<file path="config.mk">
export PLATFORM = asap7
export DESIGN_NAME = hazard_fwd_unit
export DESIGN_NICKNAME = d
export VERILOG_FILES = /design/src/rtl/hazard_fwd_unit.sv
export SDC_FILE = /design/constraint.sdc
export NUM_CORES = 1
export LEC_CHECK = 0
export BUFFER_PORTS_ARGS = -buffer_cell BUFx2_ASAP7_75t_R
export CAP_MARGIN = 20
export CORE_AREA = 1 1 11.5 11.7
export CORNER = BC
export DETAILED_ROUTE_END_ITERATION = 8
export DIE_AREA = 0 0 12.5 12.7
export PLACE_DENSITY = 0.68
export SLEW_MARGIN = 20
export SYNTH_ARGS = -nofsm -noshare
export SYNTH_HDL_FRONTEND = slang
export SYNTH_SLANG_ARGS = --single-unit
</file>
<file path="constraint.sdc">
# times in ps, capacitances in fF
create_clock -name clk -period 360 [get_ports clk]
set_input_delay 18 -clock clk [delete_from_list [all_inputs] [get_ports clk]]
set_output_delay 18 -clock clk [all_outputs]
set_load 2 [all_outputs]
</file>
<file path="src/rtl/hazard_fwd_unit.sv">
// Load-use hazard detection and EX/MEM/WB operand forwarding from a shadow copy of in-flight destination regs.
// Latency: selects and stop are combinational from shadow state; backpressure: stop holds PC/IF-ID and bubbles ID/EX.
module hazard_fwd_unit #(
  parameter int LOAD_STALL = 1,
  parameter int CNT_W      = 32
) (
  input  logic             clk,
  input  logic             reset,
  input  logic [4:0]       rs1_i,
  input  logic [4:0]       rs2_i,
  input  logic             re1_i,
  input  logic             re2_i,
  input  logic [4:0]       rd_i,
  input  logic             RegWrite_i,
  input  logic             is_load_i,
  input  logic             bubble_i,
  input  logic             jump,
  output logic             case_A1,
  output logic             case_B1,
  output logic             case_C1,
  output logic             case_A2,
  output logic             case_B2,
  output logic             case_C2,
  output logic             stop,
  output logic [CNT_W-1:0] stall_cnt_o
);

  typedef struct packed {
    logic       vld;
    logic [4:0] rd;
    logic       we;
    logic       ld;
  } shd_t;

  shd_t             ex_q, ex_d, mem_q, mem_d, wb_q, wb_d;
  logic [CNT_W-1:0] cnt_q, cnt_d;
  logic [3:0]       f1, f2;
  logic             hazard;

  function automatic logic hit(input shd_t s, input logic [4:0] rs, input logic en);
    return en && s.vld && s.we && (s.rd != 5'd0) && (s.rd == rs);
  endfunction

  // Result {hazard, fwd_ex, fwd_mem, fwd_wb}. A load in stage s is only
  // usable once s >= LOAD_STALL; the youngest matching stage decides alone.
  function automatic logic [3:0] fwd(input logic [4:0] rs, input logic en,
                                     input shd_t ex, input shd_t mem, input shd_t wb);
    logic       k0, k1, k2;
    logic [3:0] r;
    k0 = ex.ld;
    k1 = mem.ld && (LOAD_STALL > 1);
    k2 = wb.ld && (LOAD_STALL > 2);
    r  = 4'b0000;
    if (hit(ex, rs, en))       r = k0 ? 4'b1000 : 4'b0100;
    else if (hit(mem, rs, en)) r = k1 ? 4'b1000 : 4'b0010;
    else if (hit(wb, rs, en))  r = k2 ? 4'b1000 : 4'b0001;
    return r;
  endfunction

  always_comb begin
    f1     = fwd(rs1_i, re1_i && !bubble_i, ex_q, mem_q, wb_q);
    f2     = fwd(rs2_i, re2_i && !bubble_i, ex_q, mem_q, wb_q);
    hazard = f1[3] | f2[3];
    // A taken jump flushes ID, so its wrong-path hazard must not stall.
    stop   = hazard & ~jump;

    {case_A1, case_B1, case_C1} = stop ? 3'b000 : f1[2:0];
    {case_A2, case_B2, case_C2} = stop ? 3'b000 : f2[2:0];

    wb_d  = mem_q;
    mem_d = ex_q;
    ex_d  = '0;
    if (!(stop || jump || bubble_i)) begin
      ex_d.vld = 1'b1;
      ex_d.rd  = rd_i;
      ex_d.we  = RegWrite_i;
      ex_d.ld  = is_load_i;
    end

    cnt_d = cnt_q;
    if (stop && (cnt_q != {CNT_W{1'b1}})) cnt_d = cnt_q + CNT_W'(1);
  end

  always_ff @(posedge clk or negedge reset) begin
    if (!reset) begin
      ex_q  <= '0;
      mem_q <= '0;
      wb_q  <= '0;
      cnt_q <= '0;
    end else begin
      ex_q  <= ex_d;
      mem_q <= mem_d;
      wb_q  <= wb_d;
      cnt_q <= cnt_d;
    end
  end

  assign stall_cnt_o = cnt_q;

endmodule

</file>
======== Word-level counts from Yosys, hierarchy flattened ========
Index checks and enable logic that the tools add are counted.
operators by class
  bitwise gates (word level) .............. 3
  $add $sub $neg .......................... 1
  muxes and demuxes ....................... 10
  eq/ne operators ......................... 7
  reduce and logical (&&, ||, !) cells .... 33
operators with widths
  kind                                            count
  adder 32 x 1 -> 32 bit (second input constant)  1
  != test 32 bit (second input constant)          1
  == test 5 bit                                   6
  logical AND 1 bit                               27
  nonzero test 5 bit                              3
  two-way mux 4 bit                               3
  two-way mux 8 bit                               1
  two-way mux 3 bit                               2
  two-way mux 2 bit                               2
  logical OR 1 bit                                2
  two-way mux 1 bit                               2
  bitwise AND 1 bit                               1
  zero test 1 bit                                 1
  NOT 1 bit                                       1
  bitwise OR 1 bit                                1
storage, ports and cells
  output and inout bits ................... 39
  register bits after elaboration ......... 54

======== Logic depth before layout (Yosys ltp) ========
Gate-level depths: netlist (run 1).
  depth after elaboration ................. 14
  depth in mapped cells ................... 7

======== Worst setup path before layout (run 1) ========
Ideal clock, no wire load.
  path type ............................... register to register
  start ................................... register cnt_q[1], in the netlist stall_cnt_o[1]
  end ..................................... register cnt_q[19], in the netlist stall_cnt_o[19]
  stages on the path, launching flop included .. 8
  library setup time ...................... 15.3 ps
  required time ........................... 344.7 ps
  path slack .............................. 108.7 ps
  arrival time ............................ 236.0 ps
  clock period less this slack ............ 251.3 ps
  cell sequence ........................... DFFASRHQNx1 OR4x2 OR5x2 NOR3x1 AO211x2 BUFx6f OR4x1 XNOR2x1
on the way
  cells in the longest elaborated chain, start to end .. 2
  elaborated cells on any way between the ends .. 3
  those cells by class .................... 1 x add/sub; 1 x eq/ne; 1 x reduce/logical
ends and longest elaborated chain
  what                                                            RTL line  text
  from (decl)                                                     36        logic [CNT_W-1:0] cnt_q, cnt_d;
  from (signal assigned)                                          94        cnt_q <= cnt_d;
  branches (longest 2 deep; another with adder 32 x 1 -> 32 bit)  n/a
Several ways; the timed one is not identified.
A chain may end at the register's enable or synchronous reset.

======== Worst setup path after layout (run 1) ========
  start ................................... register ex_q[2] (netlist name)
  end ..................................... output port case_B2
on the way
  cells in the longest elaborated chain, start to end .. 7
  elaborated cells on any way between the ends .. 12
  those cells by class .................... 2 x eq/ne; 3 x mux; 2 x bitwise; 5 x reduce/logical
ends and longest elaborated chain
  what                            RTL line  text
  from (decl)                     35        shd_t ex_q, ex_d, mem_q, mem_d, wb_q, wb_d;
  from (signal assigned)          86        ex_q <= '0;
  from (signal assigned)          91        ex_q <= ex_d;
  nonzero test 5 bit              41        return en && s.vld && s.we && (s.rd != 5'd0) && (s.rd == rs);
  logical AND 1 bit (2 in a row)  41
  two-way mux 4 bit               54        if (hit(ex, rs, en)) r = k0 ? 4'b1000 : 4'b0100;
  bitwise OR 1 bit                63        hazard = f1[3] | f2[3];
  bitwise AND 1 bit               65        stop = hazard & ~jump;
  two-way mux 3 bit (*)           68        {case_A2, case_B2, case_C2} = stop ? 3'b000 : f2[2:0];
  to (decl)                       22        output logic case_B2,
Every way passes the cells marked *; elsewhere a longest branch is shown, timed or not.

==> qor.yml, run 1 <==
power_and_ir_drop:
  power_density_mw_per_mm2: 5690
  clock_power_share: 0.321
  leakage_nw: 27.7
  netSwitchingFraction: 0.328
  p_comb_frac: 0.165
  seq_power_share: 0.514
  internal_power_w: 0.000202
  ir_drop_mv: 2.09
  switching_power_w: 0.0000985
sta:
  rsz0062_at_grt: "false"
  finalSetupTns_ps: 0
  max_slew_margin: 0.455
  fin_skew_ps: 6.66
  period_needed_ps: 301
  drv_slew: 0
  max_freq_mhz: 3320
  min_period_over_period: 0.836
  hold_viol: 0
  setup_viol: 0
  worst_pin_slew_ps: 175
run_status:
  outcome: "finished, final reports clean"
grt:
  gr-total-overflow: 0
  grt_usage: 0.0618
  grt_pass1_wl_um: 1280
  grt_max_degree: 55
  grt_pass1_vias: 2700
detailed_routing:
  avgViaCountPerCell: 5.82
  final_antenna_net_count: 0
  firstDrtPassIters: 3
  drtIter0Drc: 99
  wl_um: 768
  vias: 2793
  drc: 0
  routedWlPerCell_um: 1.60
logic_synthesis:
  synth_xor_area_frac: 0.197
  ys_warn_count: 1
  syn_inst: 269
  synth_comb_area_leader: "simple AND/OR/NAND/NOR gates"
  synthAdderAreaFrac: 0
  syn_area_sq_um: 42.5
  synth_compound_area_frac: 0.0466
  synthSimpleGateAreaFrac: 0.212
  ys_ff_latch: 54
  ys_types: 33
  seq_area_frac_synth: 0.481
  postSynthAreaPerCell_sq_um: 0.158
die:
  start_util: 0.387
  die_y_um: 12.7
  ios: 62
  rows: 39
  core-area_sq_um: 110
  design.die.area_sq_um: 159
  die_x_um: 12.5
setup_path:
  rrSetupSlack_ps: 69
  worstSetupPathType: "reg -> out"
  crit_path_end_kind: "output pin"
  critPathArrivalTime_ps: 283
  crit_path_start_kind: "register"
  cp_max_fo: 17
  worstPathRequired_ps: 342
min_path:
  min_path_type: "in -> async"
placement:
  place_congestion: 0.549
  dp_hpwl_um: 606
  numPortBuffers: 61
  dp_cells: 458
cts:
  clk_pin_slew_worst_paths_ps: 38
  cts_tree: "built"
  cts_resized: 0
  clockRootBuffer: "BUFx2"
  clock_sinks: 54
  clk_latency_ps: 44
  cts_buffers: 5
  cts_buffer_depth: 2
  htree_num_levels: 2
job:
  maxCapViolations: 0
final_layout:
  finalNonFillerCells: 480
  n_antenna_cell: 0
  nNetsFinal: 424
  fillers: 563
  areaGrowthSynthToFinish_pct: 24.3
  regArea_sq_um: 20.5
  final_cell_mix: "BUFx2, DFFASRHQNx1, TIEHIx1, INVx1, XNOR2x2"
  multi_input_area_sq_um: 19.3
  final_common_cell: "BUFx2"
  layout-drive-gt1-share: 0.371
per-stage QoR:
step | util | cell area, sq um | setup WS (ps) | hold WS, ps | power (W)
floorplan | - | 44.8 | 109 | 1.10 | 0.000190
global placement | 0.467 | 51.2 | 88.0 | 28.6 | 0.000205
detailed placement | 0.467 | 51.2 | 82.0 | 28.6 | 0.000206
CTS | 0.481 | 52.8 | 56.5 | 3.08 | 0.000304
global route | 0.481 | 52.8 | 45.7 | 0.763 | 0.000314
finish | 0.481 | 52.8 | 59.0 | 0.469 | 0.000301
kinds of logic after synthesis:
family | count (synthesis)
compound gates | 15
xor+xnor | 51
buf+inv | 56
flops | 54
other cells | 1
simple gates | 92
state kept, by name (all words and copies together), names as in the netlist:
register / cells
wb_q: 7
ex_q: 8
mem_q: 7
stall_cnt_o: 32
worst max-delay path, stage by stage, from the launching register on:
cell,delay (ps)
DFFASRHQNx1,57
XNOR2x2,29
OR4x1,26
OR3x1,35
AO21x1,52
AND4x1,23
BUFx2,15
metal layers:
layer / global-route usage / vias up / wire length [um]
M7: 0 / - / 0
M6: 0 / 0 / 0
M5: 0.0193 / 0 / 31
M4: 0.0213 / 42 / 74
M3: 0.126 / 146 / 392
M2: 0.137 / 1528 / 269
M1: - / 1077 / -
what timing repair did:
item / in CTS / in global routing
endpoints found under the hold margin: 7 / 0
setup buffers: 0 / 0
hold buffers: 14 / 0
power groups by stage:
stage                     Sequential [W]  Combinational [W]   Clock, W
after floorplan                 0.000158          0.0000313          0
after global placement          0.000159          0.0000459          0
after detailed placement        0.000159          0.0000464          0
after CTS                       0.000155          0.0000496  0.0000999
after global routing            0.000155          0.0000522   0.000107
final                           0.000154          0.0000496  0.0000966
area by class of cell:
type	instances	share of cell area
well taps	78	0.0430
clock buffers	6	0.00828
inverters	53	0.0439
repair buffers	75	0.103
flip-flops and latches	54	0.387
tie cells	54	0.0447
multi-input cells	158	0.366
clock inverters	2	0.00304
Yosys cell counts (all sizes together):
library cell   n  area, sq um
AND5           2        0.233
AOI22          1        0.146
NOR3           1        0.160
XNOR2         38         6.27
NAND2          2        0.175
NOR2           4        0.350
OR5            4        0.481
AND4           8        0.816
BUF            3        0.335
XOR2          13         2.08
OR2            6        0.642
AOI21          1        0.117
AOI211         2        0.350
OA211          2        0.233
AND3           9        0.787
AO21           1       0.0875
AO211          1        0.233
OR4           22         2.29
AND2           9        0.787
OAI21          7        0.816
INV           53         2.32
TIEHI          1       0.0437
DFFASRHQN     54         20.5
OR3           25         2.29
worst paths after layout:
check / start / end / cells after the start
worst min register to register: mem_q[7] / wb_q[7] / 1
worst max register to register: stall_cnt_o[1] / stall_cnt_o[30] / 6
worst min-delay path: reset / stall_cnt_o[15] / 1
worst max-delay path: ex_q[2] / case_B2 / 6
max in group asynchronous: reset / ex_q[3] / 1
min in group clk: rd_i[4] / ex_q[6] / 4
(Power assumes the default switching activity.)
==> inputs of run 2 (changes only) <==
==> constraint.sdc (replaced) <==
# times in ps, capacitances in fF
create_clock -name clk -period 280 [get_ports clk]
set_input_delay 14 -clock clk [delete_from_list [all_inputs] [get_ports clk]]
set_output_delay 14 -clock clk [all_outputs]
set_load 2 [all_outputs]
==> qor.yml, run 2 (synthesis gave the netlist of run 1 again) <==
run_status:
  outcome: "finished, final reports clean"  # unchanged
grt:
  gr-total-overflow: 0  # unchanged
  grt_usage: 0.0639  # was 0.0618
  grt_max_degree: 55  # unchanged
  grt_pass1_vias: 2881  # was 2,700
  grt_pass1_wl_um: 1330  # was 1280 um
setup_path:
  critPathBufInv: 1  # unchanged
  cp_slowest_cell: "DFFASRHQNx1"  # unchanged
  path_cells: "XNOR2x2 -> OR4x1 -> OR4x1 -> AO21x2 -> AND4x1 -> BUFx2"  # was XNOR2x2 -> OR4x1 -> OR3x1 -> AO21x1 -> AND4x1 -> BUFx2
  crit_top_cell: "OR4x1"
  cp_top_family: "simple AND/OR/NAND/NOR gates"  # unchanged
  worstSetupPathType: "reg -> out"  # unchanged
  worstPathRequired_ps: 266  # was 342 ps
  crit_path_end_kind: "output pin"  # unchanged
  cp_max_fo: 13  # was 17
  cpPeakStageDelay_ps: 57  # about the same
  crit_path_start_kind: "register"  # unchanged
  critPathArrivalTime_ps: 256  # was 283 ps
final_layout:
  fin_area_sq_um: 54.8  # was 52.8 sq um
  largest_reg_flops: 32  # unchanged
  fillers: 564  # was 563
  finalNonFillerCells: 502  # was 480
  nNetsFinal: 446  # was 424
  utilization: 0.500  # was 0.481
  areaGrowthSynthToFinish_pct: 28.9  # was 24.3%
  layout-drive-gt1-share: 0.406  # was 0.371
  n_antenna_cell: 0  # unchanged
  final_cell_mix: "BUFx2, DFFASRHQNx1, TIEHIx1, INVx1, XNOR2x2"  # unchanged
  final_common_cell: "BUFx2"  # unchanged
die:
  die_y_um: 12.7  # unchanged
  die_x_um: 12.5  # unchanged
  design.die.area_sq_um: 159  # unchanged
  rows: 39  # unchanged
  core-area_sq_um: 110  # unchanged
  ios: 62  # unchanged
  start_util: 0.387  # unchanged
detailed_routing:
  vias: 2919  # was 2,793
  avgViaCountPerCell: 5.81  # was 5.82
  routedWlPerCell_um: 1.58  # was 1.60 um
  drc: 0  # unchanged
  wl_um: 791  # was 768 um
  final_antenna_net_count: 0  # unchanged
  wl_m3_um: 410  # was 392 um
  route.m4.wl_um: 64  # was 74 um
  drtIter0Drc: 60  # was 99
  wl_m2_um: 284  # was 269 um
  firstDrtPassIters: 3  # unchanged
sta:
  worst_pin_slew_ps: 178  # was 175 ps
  min_period_over_period: 0.965
  max_freq_mhz: 3700
  max_slew_margin: 0.444  # was 0.455
  finalSetupTns_ps: 0  # unchanged
  setup_viol: 0  # unchanged
  drv_slew: 0  # unchanged
  period_needed_ps: 270
  rsz0062_at_grt: "false"  # unchanged
  fin_skew_ps: 6.58  # was 6.66 ps
  hold_viol: 0  # unchanged
power_and_ir_drop:
  switching_power_w: 0.000133  # was 0.0000985 W
  p_comb_frac: 0.168  # was 0.165
  netSwitchingFraction: 0.334  # was 0.328
  internal_power_w: 0.000264  # was 0.000202 W
  power_density_mw_per_mm2: 7240  # was 5690 mW/mm^2
  seq_power_share: 0.499  # was 0.514
  power.total_w: 0.000397  # was 0.000301 W
  ir_drop_mv: 3.38  # was 2.09 mV
  clock_power_share: 0.332  # was 0.321
  leakage_nw: 30.4  # was 27.7 nW
cts:
  htree_num_levels: 2  # unchanged
  cts_tree: "built"  # unchanged
  cts_buffer_depth: 2  # unchanged
  clk_pin_slew_worst_paths_ps: 38  # about the same
  cts_buffers: 5  # unchanged
  clock_sinks: 54  # unchanged
  clockRootBuffer: "BUFx2"  # unchanged
  clk_latency_ps: 45  # was 44 ps
placement:
  dp_hpwl_um: 639  # was 606 um
  place_congestion: 0.566  # was 0.549
  placed_area_sq_um: 52.2  # was 51.2 sq um
  dp_cells: 468  # was 458
  numPortBuffers: 61  # unchanged
min_path:
  min_path_type: "in -> reg"  # was in -> async
job:
  maxCapViolations: 0  # unchanged
run 2: cell count changes in the layout (fill, tap and decap cells not counted):
cell / previous run / this run
AO21x1: 1 / 0
AO21x2: 0 / 1
BUFx2: 81 / 89
BUFx3: 0 / 12
BUFx6f: 0 / 2
INVx3: 1 / 0
INVx4: 1 / 0
INVx5: 0 / 2
run 2: area by class of cell:
type | instances | area [sq um] | area share
flip-flops and latches | 54 | 20.5 | 0.373
multi-input cells | 158 | 19.4 | 0.353
repair buffers | 97 | 7.39 | 0.135
tie cells | 54 | 2.36 | 0.0431
inverters | 53 | 2.32 | 0.0423
well taps | 78 | 2.27 | 0.0415
clock buffers | 6 | 0.437 | 0.00798
clock inverters | 2 | 0.204 | 0.00372
run 2: final timing paths:
path / from / endpoint / slack (ps) / cells after the start
max: ex_q[4] / case_B2 / 10 / 6
min: jump / ex_q[7] / 1 / 3
max reg2reg: stall_cnt_o[2] / stall_cnt_o[30] / 11 / 7
min reg2reg: ex_q[7] / mem_q[7] / 36 / 1
max in group asynchronous: reset / stall_cnt_o[8] / 233 / 2
min in group asynchronous: reset / stall_cnt_o[19] / 5 / 2
run 2: repair_timing:
| item | in CTS | in global routing |
|---|---|---|
| hold endpoints to repair | 7 | 9 |
| resized for setup | 1 | 0 |
| pin swaps | 0 | 1 |
| setup buffers | 2 | 3 |
| setup endpoints to repair | 5 | 4 |
| hold buffers | 21 | 1 |
run 2: metrics by stage:
stage	worst slack, ps	hold slack (ps)
3_5_place_dp	21.0	24.7
4_1_cts	5.60	0.475
2_1_floorplan	28.7	-2.90
3_3_place_gp	25.6	24.6
6_report	9.87	1.33
5_1_grt	2.06	2.75
run 2: metal layers:
layer  GRT usage  share of wire
M7             0              0
M6             0              0
M5        0.0196          0.040
M4        0.0195          0.081
M3         0.135           0.52
M2         0.137           0.36
run 2: power groups by stage:
stage / combinational, W / sequential (W) / clock [W]
final: 0.0000668 / 0.000198 / 0.000132
after global routing: 0.0000703 / 0.000199 / 0.000141
after CTS: 0.0000666 / 0.000198 / 0.000134
after detailed placement: 0.0000600 / 0.000205 / 0
after global placement: 0.0000595 / 0.000204 / 0
after floorplan: 0.0000402 / 0.000204 / 0
run 2: worst reg2reg max path, stage delays in order (launching register included):
cell         delay [ps]
DFFASRHQNx1          51
OR4x2                38
OR5x2                49
NOR3x1               20
AO211x2              37
BUFx6f               22
OR3x1                17
XNOR2x2              21
==> inputs of run 3 (changes only) <==
==> constraint.sdc (replaced) <==
# times in ps, capacitances in fF
create_clock -name clk -period 260 [get_ports clk]
set_input_delay 13 -clock clk [delete_from_list [all_inputs] [get_ports clk]]
set_output_delay 13 -clock clk [all_outputs]
set_load 2 [all_outputs]
==> qor.yml, run 3 (synthesis gave the netlist of run 1 again) <==
power_and_ir_drop:
  leakage_nw: 31.6  # was 30.4 nW
  ir_drop_mv: 3.56  # was 3.38 mV
  power_density_mw_per_mm2: 8100  # was 7240 mW/mm^2
final_layout:
  n_antenna_cell: 0  # unchanged
  areaGrowthSynthToFinish_pct: 30.9  # was 28.9%
  layout-drive-gt1-share: 0.415  # was 0.406
  fillers: 591  # was 564
  nNetsFinal: 451  # was 446
  final_cell_mix: "BUFx2, DFFASRHQNx1, TIEHIx1, INVx1, XNOR2x2"  # unchanged
  final_common_cell: "BUFx2"  # unchanged
  multi_input_area_sq_um: 19.5  # was 19.4 sq um
  largest_reg_flops: 32  # unchanged
  regArea_sq_um: 20.5  # unchanged
detailed_routing:
  wl_um: 797  # was 791 um
  drc: 0  # unchanged
  routedWlPerCell_um: 1.57  # was 1.58 um
  vias: 2931  # was 2,919
  avgViaCountPerCell: 5.78  # was 5.81
  drtIter0Drc: 52  # was 60
  firstDrtPassIters: 2  # was 3
  final_antenna_net_count: 0  # unchanged
sta:
  rsz0062_at_grt: "true"  # was false
  max_slew_margin: 0.408  # was 0.444
  finalSetupTns_ps: 0  # unchanged
  worst_pin_slew_ps: 189  # was 178 ps
  period_needed_ps: 258
  drv_slew: 0  # unchanged
  max_freq_mhz: 3870
  min_period_over_period: 0.993
  setup_viol: 0  # unchanged
  fin_skew_ps: 5.45  # was 6.58 ps
  hold_viol: 0  # unchanged
  fin_hold_ws_ps: 2.24  # was 1.33 ps
die:
  start_util: 0.387  # unchanged
  rows: 39  # unchanged
  die_y_um: 12.7  # unchanged
  ios: 62  # unchanged
  design.die.area_sq_um: 159  # unchanged
  die_x_um: 12.5  # unchanged
  core-area_sq_um: 110  # unchanged
cts:
  clock_sinks: 54  # unchanged
  clockRootBuffer: "BUFx2"  # unchanged
  cts_buffers: 5  # unchanged
  cts_buffer_depth: 2  # unchanged
  cts_tree: "built"  # unchanged
  htree_num_levels: 2  # unchanged
  clk_latency_ps: 44  # was 45 ps
  clk_pin_slew_worst_paths_ps: 38  # about the same
grt:
  grt_max_degree: 55  # unchanged
  grt_usage: 0.0637  # was 0.0639
  grt_pass1_wl_um: 1310  # was 1330 um
  gr-total-overflow: 0  # unchanged
  grt_pass1_vias: 2847  # was 2,881
setup_path:
  worstPathRequired_ps: 291  # was 266 ps
  crit_path_end_kind: "register"  # was output pin
  crit_path_start_kind: "register"  # unchanged
  worstSetupPathType: "reg -> reg"  # was reg -> out
  critPathArrivalTime_ps: 290  # was 256 ps
  cp_max_fo: 23  # was 13
placement:
  place_congestion: 0.574  # was 0.566
  dp_hpwl_um: 617  # was 639 um
  numPortBuffers: 61  # unchanged
job:
  maxCapViolations: 0  # unchanged
min_path:
  min_path_type: "in -> async"  # was in -> reg
run_status:
  outcome: "finished, final reports clean"  # unchanged
==> run 3: critical path: stages, from the launching register on <==
cell         delay [ps]
DFFASRHQNx1          56
XNOR2x2              28
OR4x1                26
OR4x1                27
BUFx3                17
AO211x2              21
BUFx12f              16
OR3x1                26
XNOR2x2              22
==> run 3: timing repair <==
action                                  in CTS  in global routing
cloned                                       0                  0
setup buffers                                5                  4
endpoints found under the hold margin        8                  9
endpoints found under the setup margin       5                 22
pin swaps                                    2                 15
gates resized for setup                      1                  7
hold buffers                                22                  1
==> run 3: cell type report <==
class                      instances  share of cell area
multi-input combinational        158               0.350
clock inverter                     2             0.00340
clock buffer                       6              0.0107
sequential                        54               0.368
tap                               78              0.0409
tie                               54              0.0424
timing repair buffer             102               0.143
inverter                          53              0.0416
==> run 3: report_power, final <==
group | total, W | switching, W | internal (W)
logic | 0.0000729 | 0.0000329 | 0.0000399
registers | 0.000213 | 0.00000685 | 0.000207
clock network | 0.000165 | 0.000105 | 0.0000595
==> run 3: layer usage <==
layer / track usage / part of all wire / wire, um / up-vias
M1: - / - / - / 1124
M2: 0.137 / 0.36 / 289 / 1624
M3: 0.135 / 0.53 / 421 / 141
M4: 0.0180 / 0.068 / 54 / 42
M5: 0.0211 / 0.040 / 32 / 0
M6: 0 / 0 / 0 / 0
M7: 0 / 0 / 0 / -
==> run 3: through the flow <==
step | instances | utilization | cell area (sq um) | setup WS [ps] | total power, W
after floorplan | 322 | - | 44.8 | 8.68 | 0.000262
after global placement | 468 | 0.475 | 52.2 | 13.7 | 0.000284
after detailed placement | 468 | 0.475 | 52.2 | 9.41 | 0.000285
after CTS | 502 | 0.500 | 54.9 | 2.14 | 0.000452
after global routing | 507 | 0.507 | 55.7 | -3.54 | 0.000467
final | 507 | 0.507 | 55.7 | 1.75 | 0.000451
==> run 3: path summary, 6_finish.rpt <==
kind	from	end	slack, ps	depth (start not counted)
max	ex_q[4]	stall_cnt_o[5]	2	8
min	reset	stall_cnt_o[15]	2	2
max reg2reg	ex_q[4]	stall_cnt_o[5]	2	8
min reg2reg	ex_q[7]	mem_q[7]	33	1
max in group asynchronous	reset	stall_cnt_o[4]	210	2
min in group clk	bubble_i	ex_q[7]	7	3
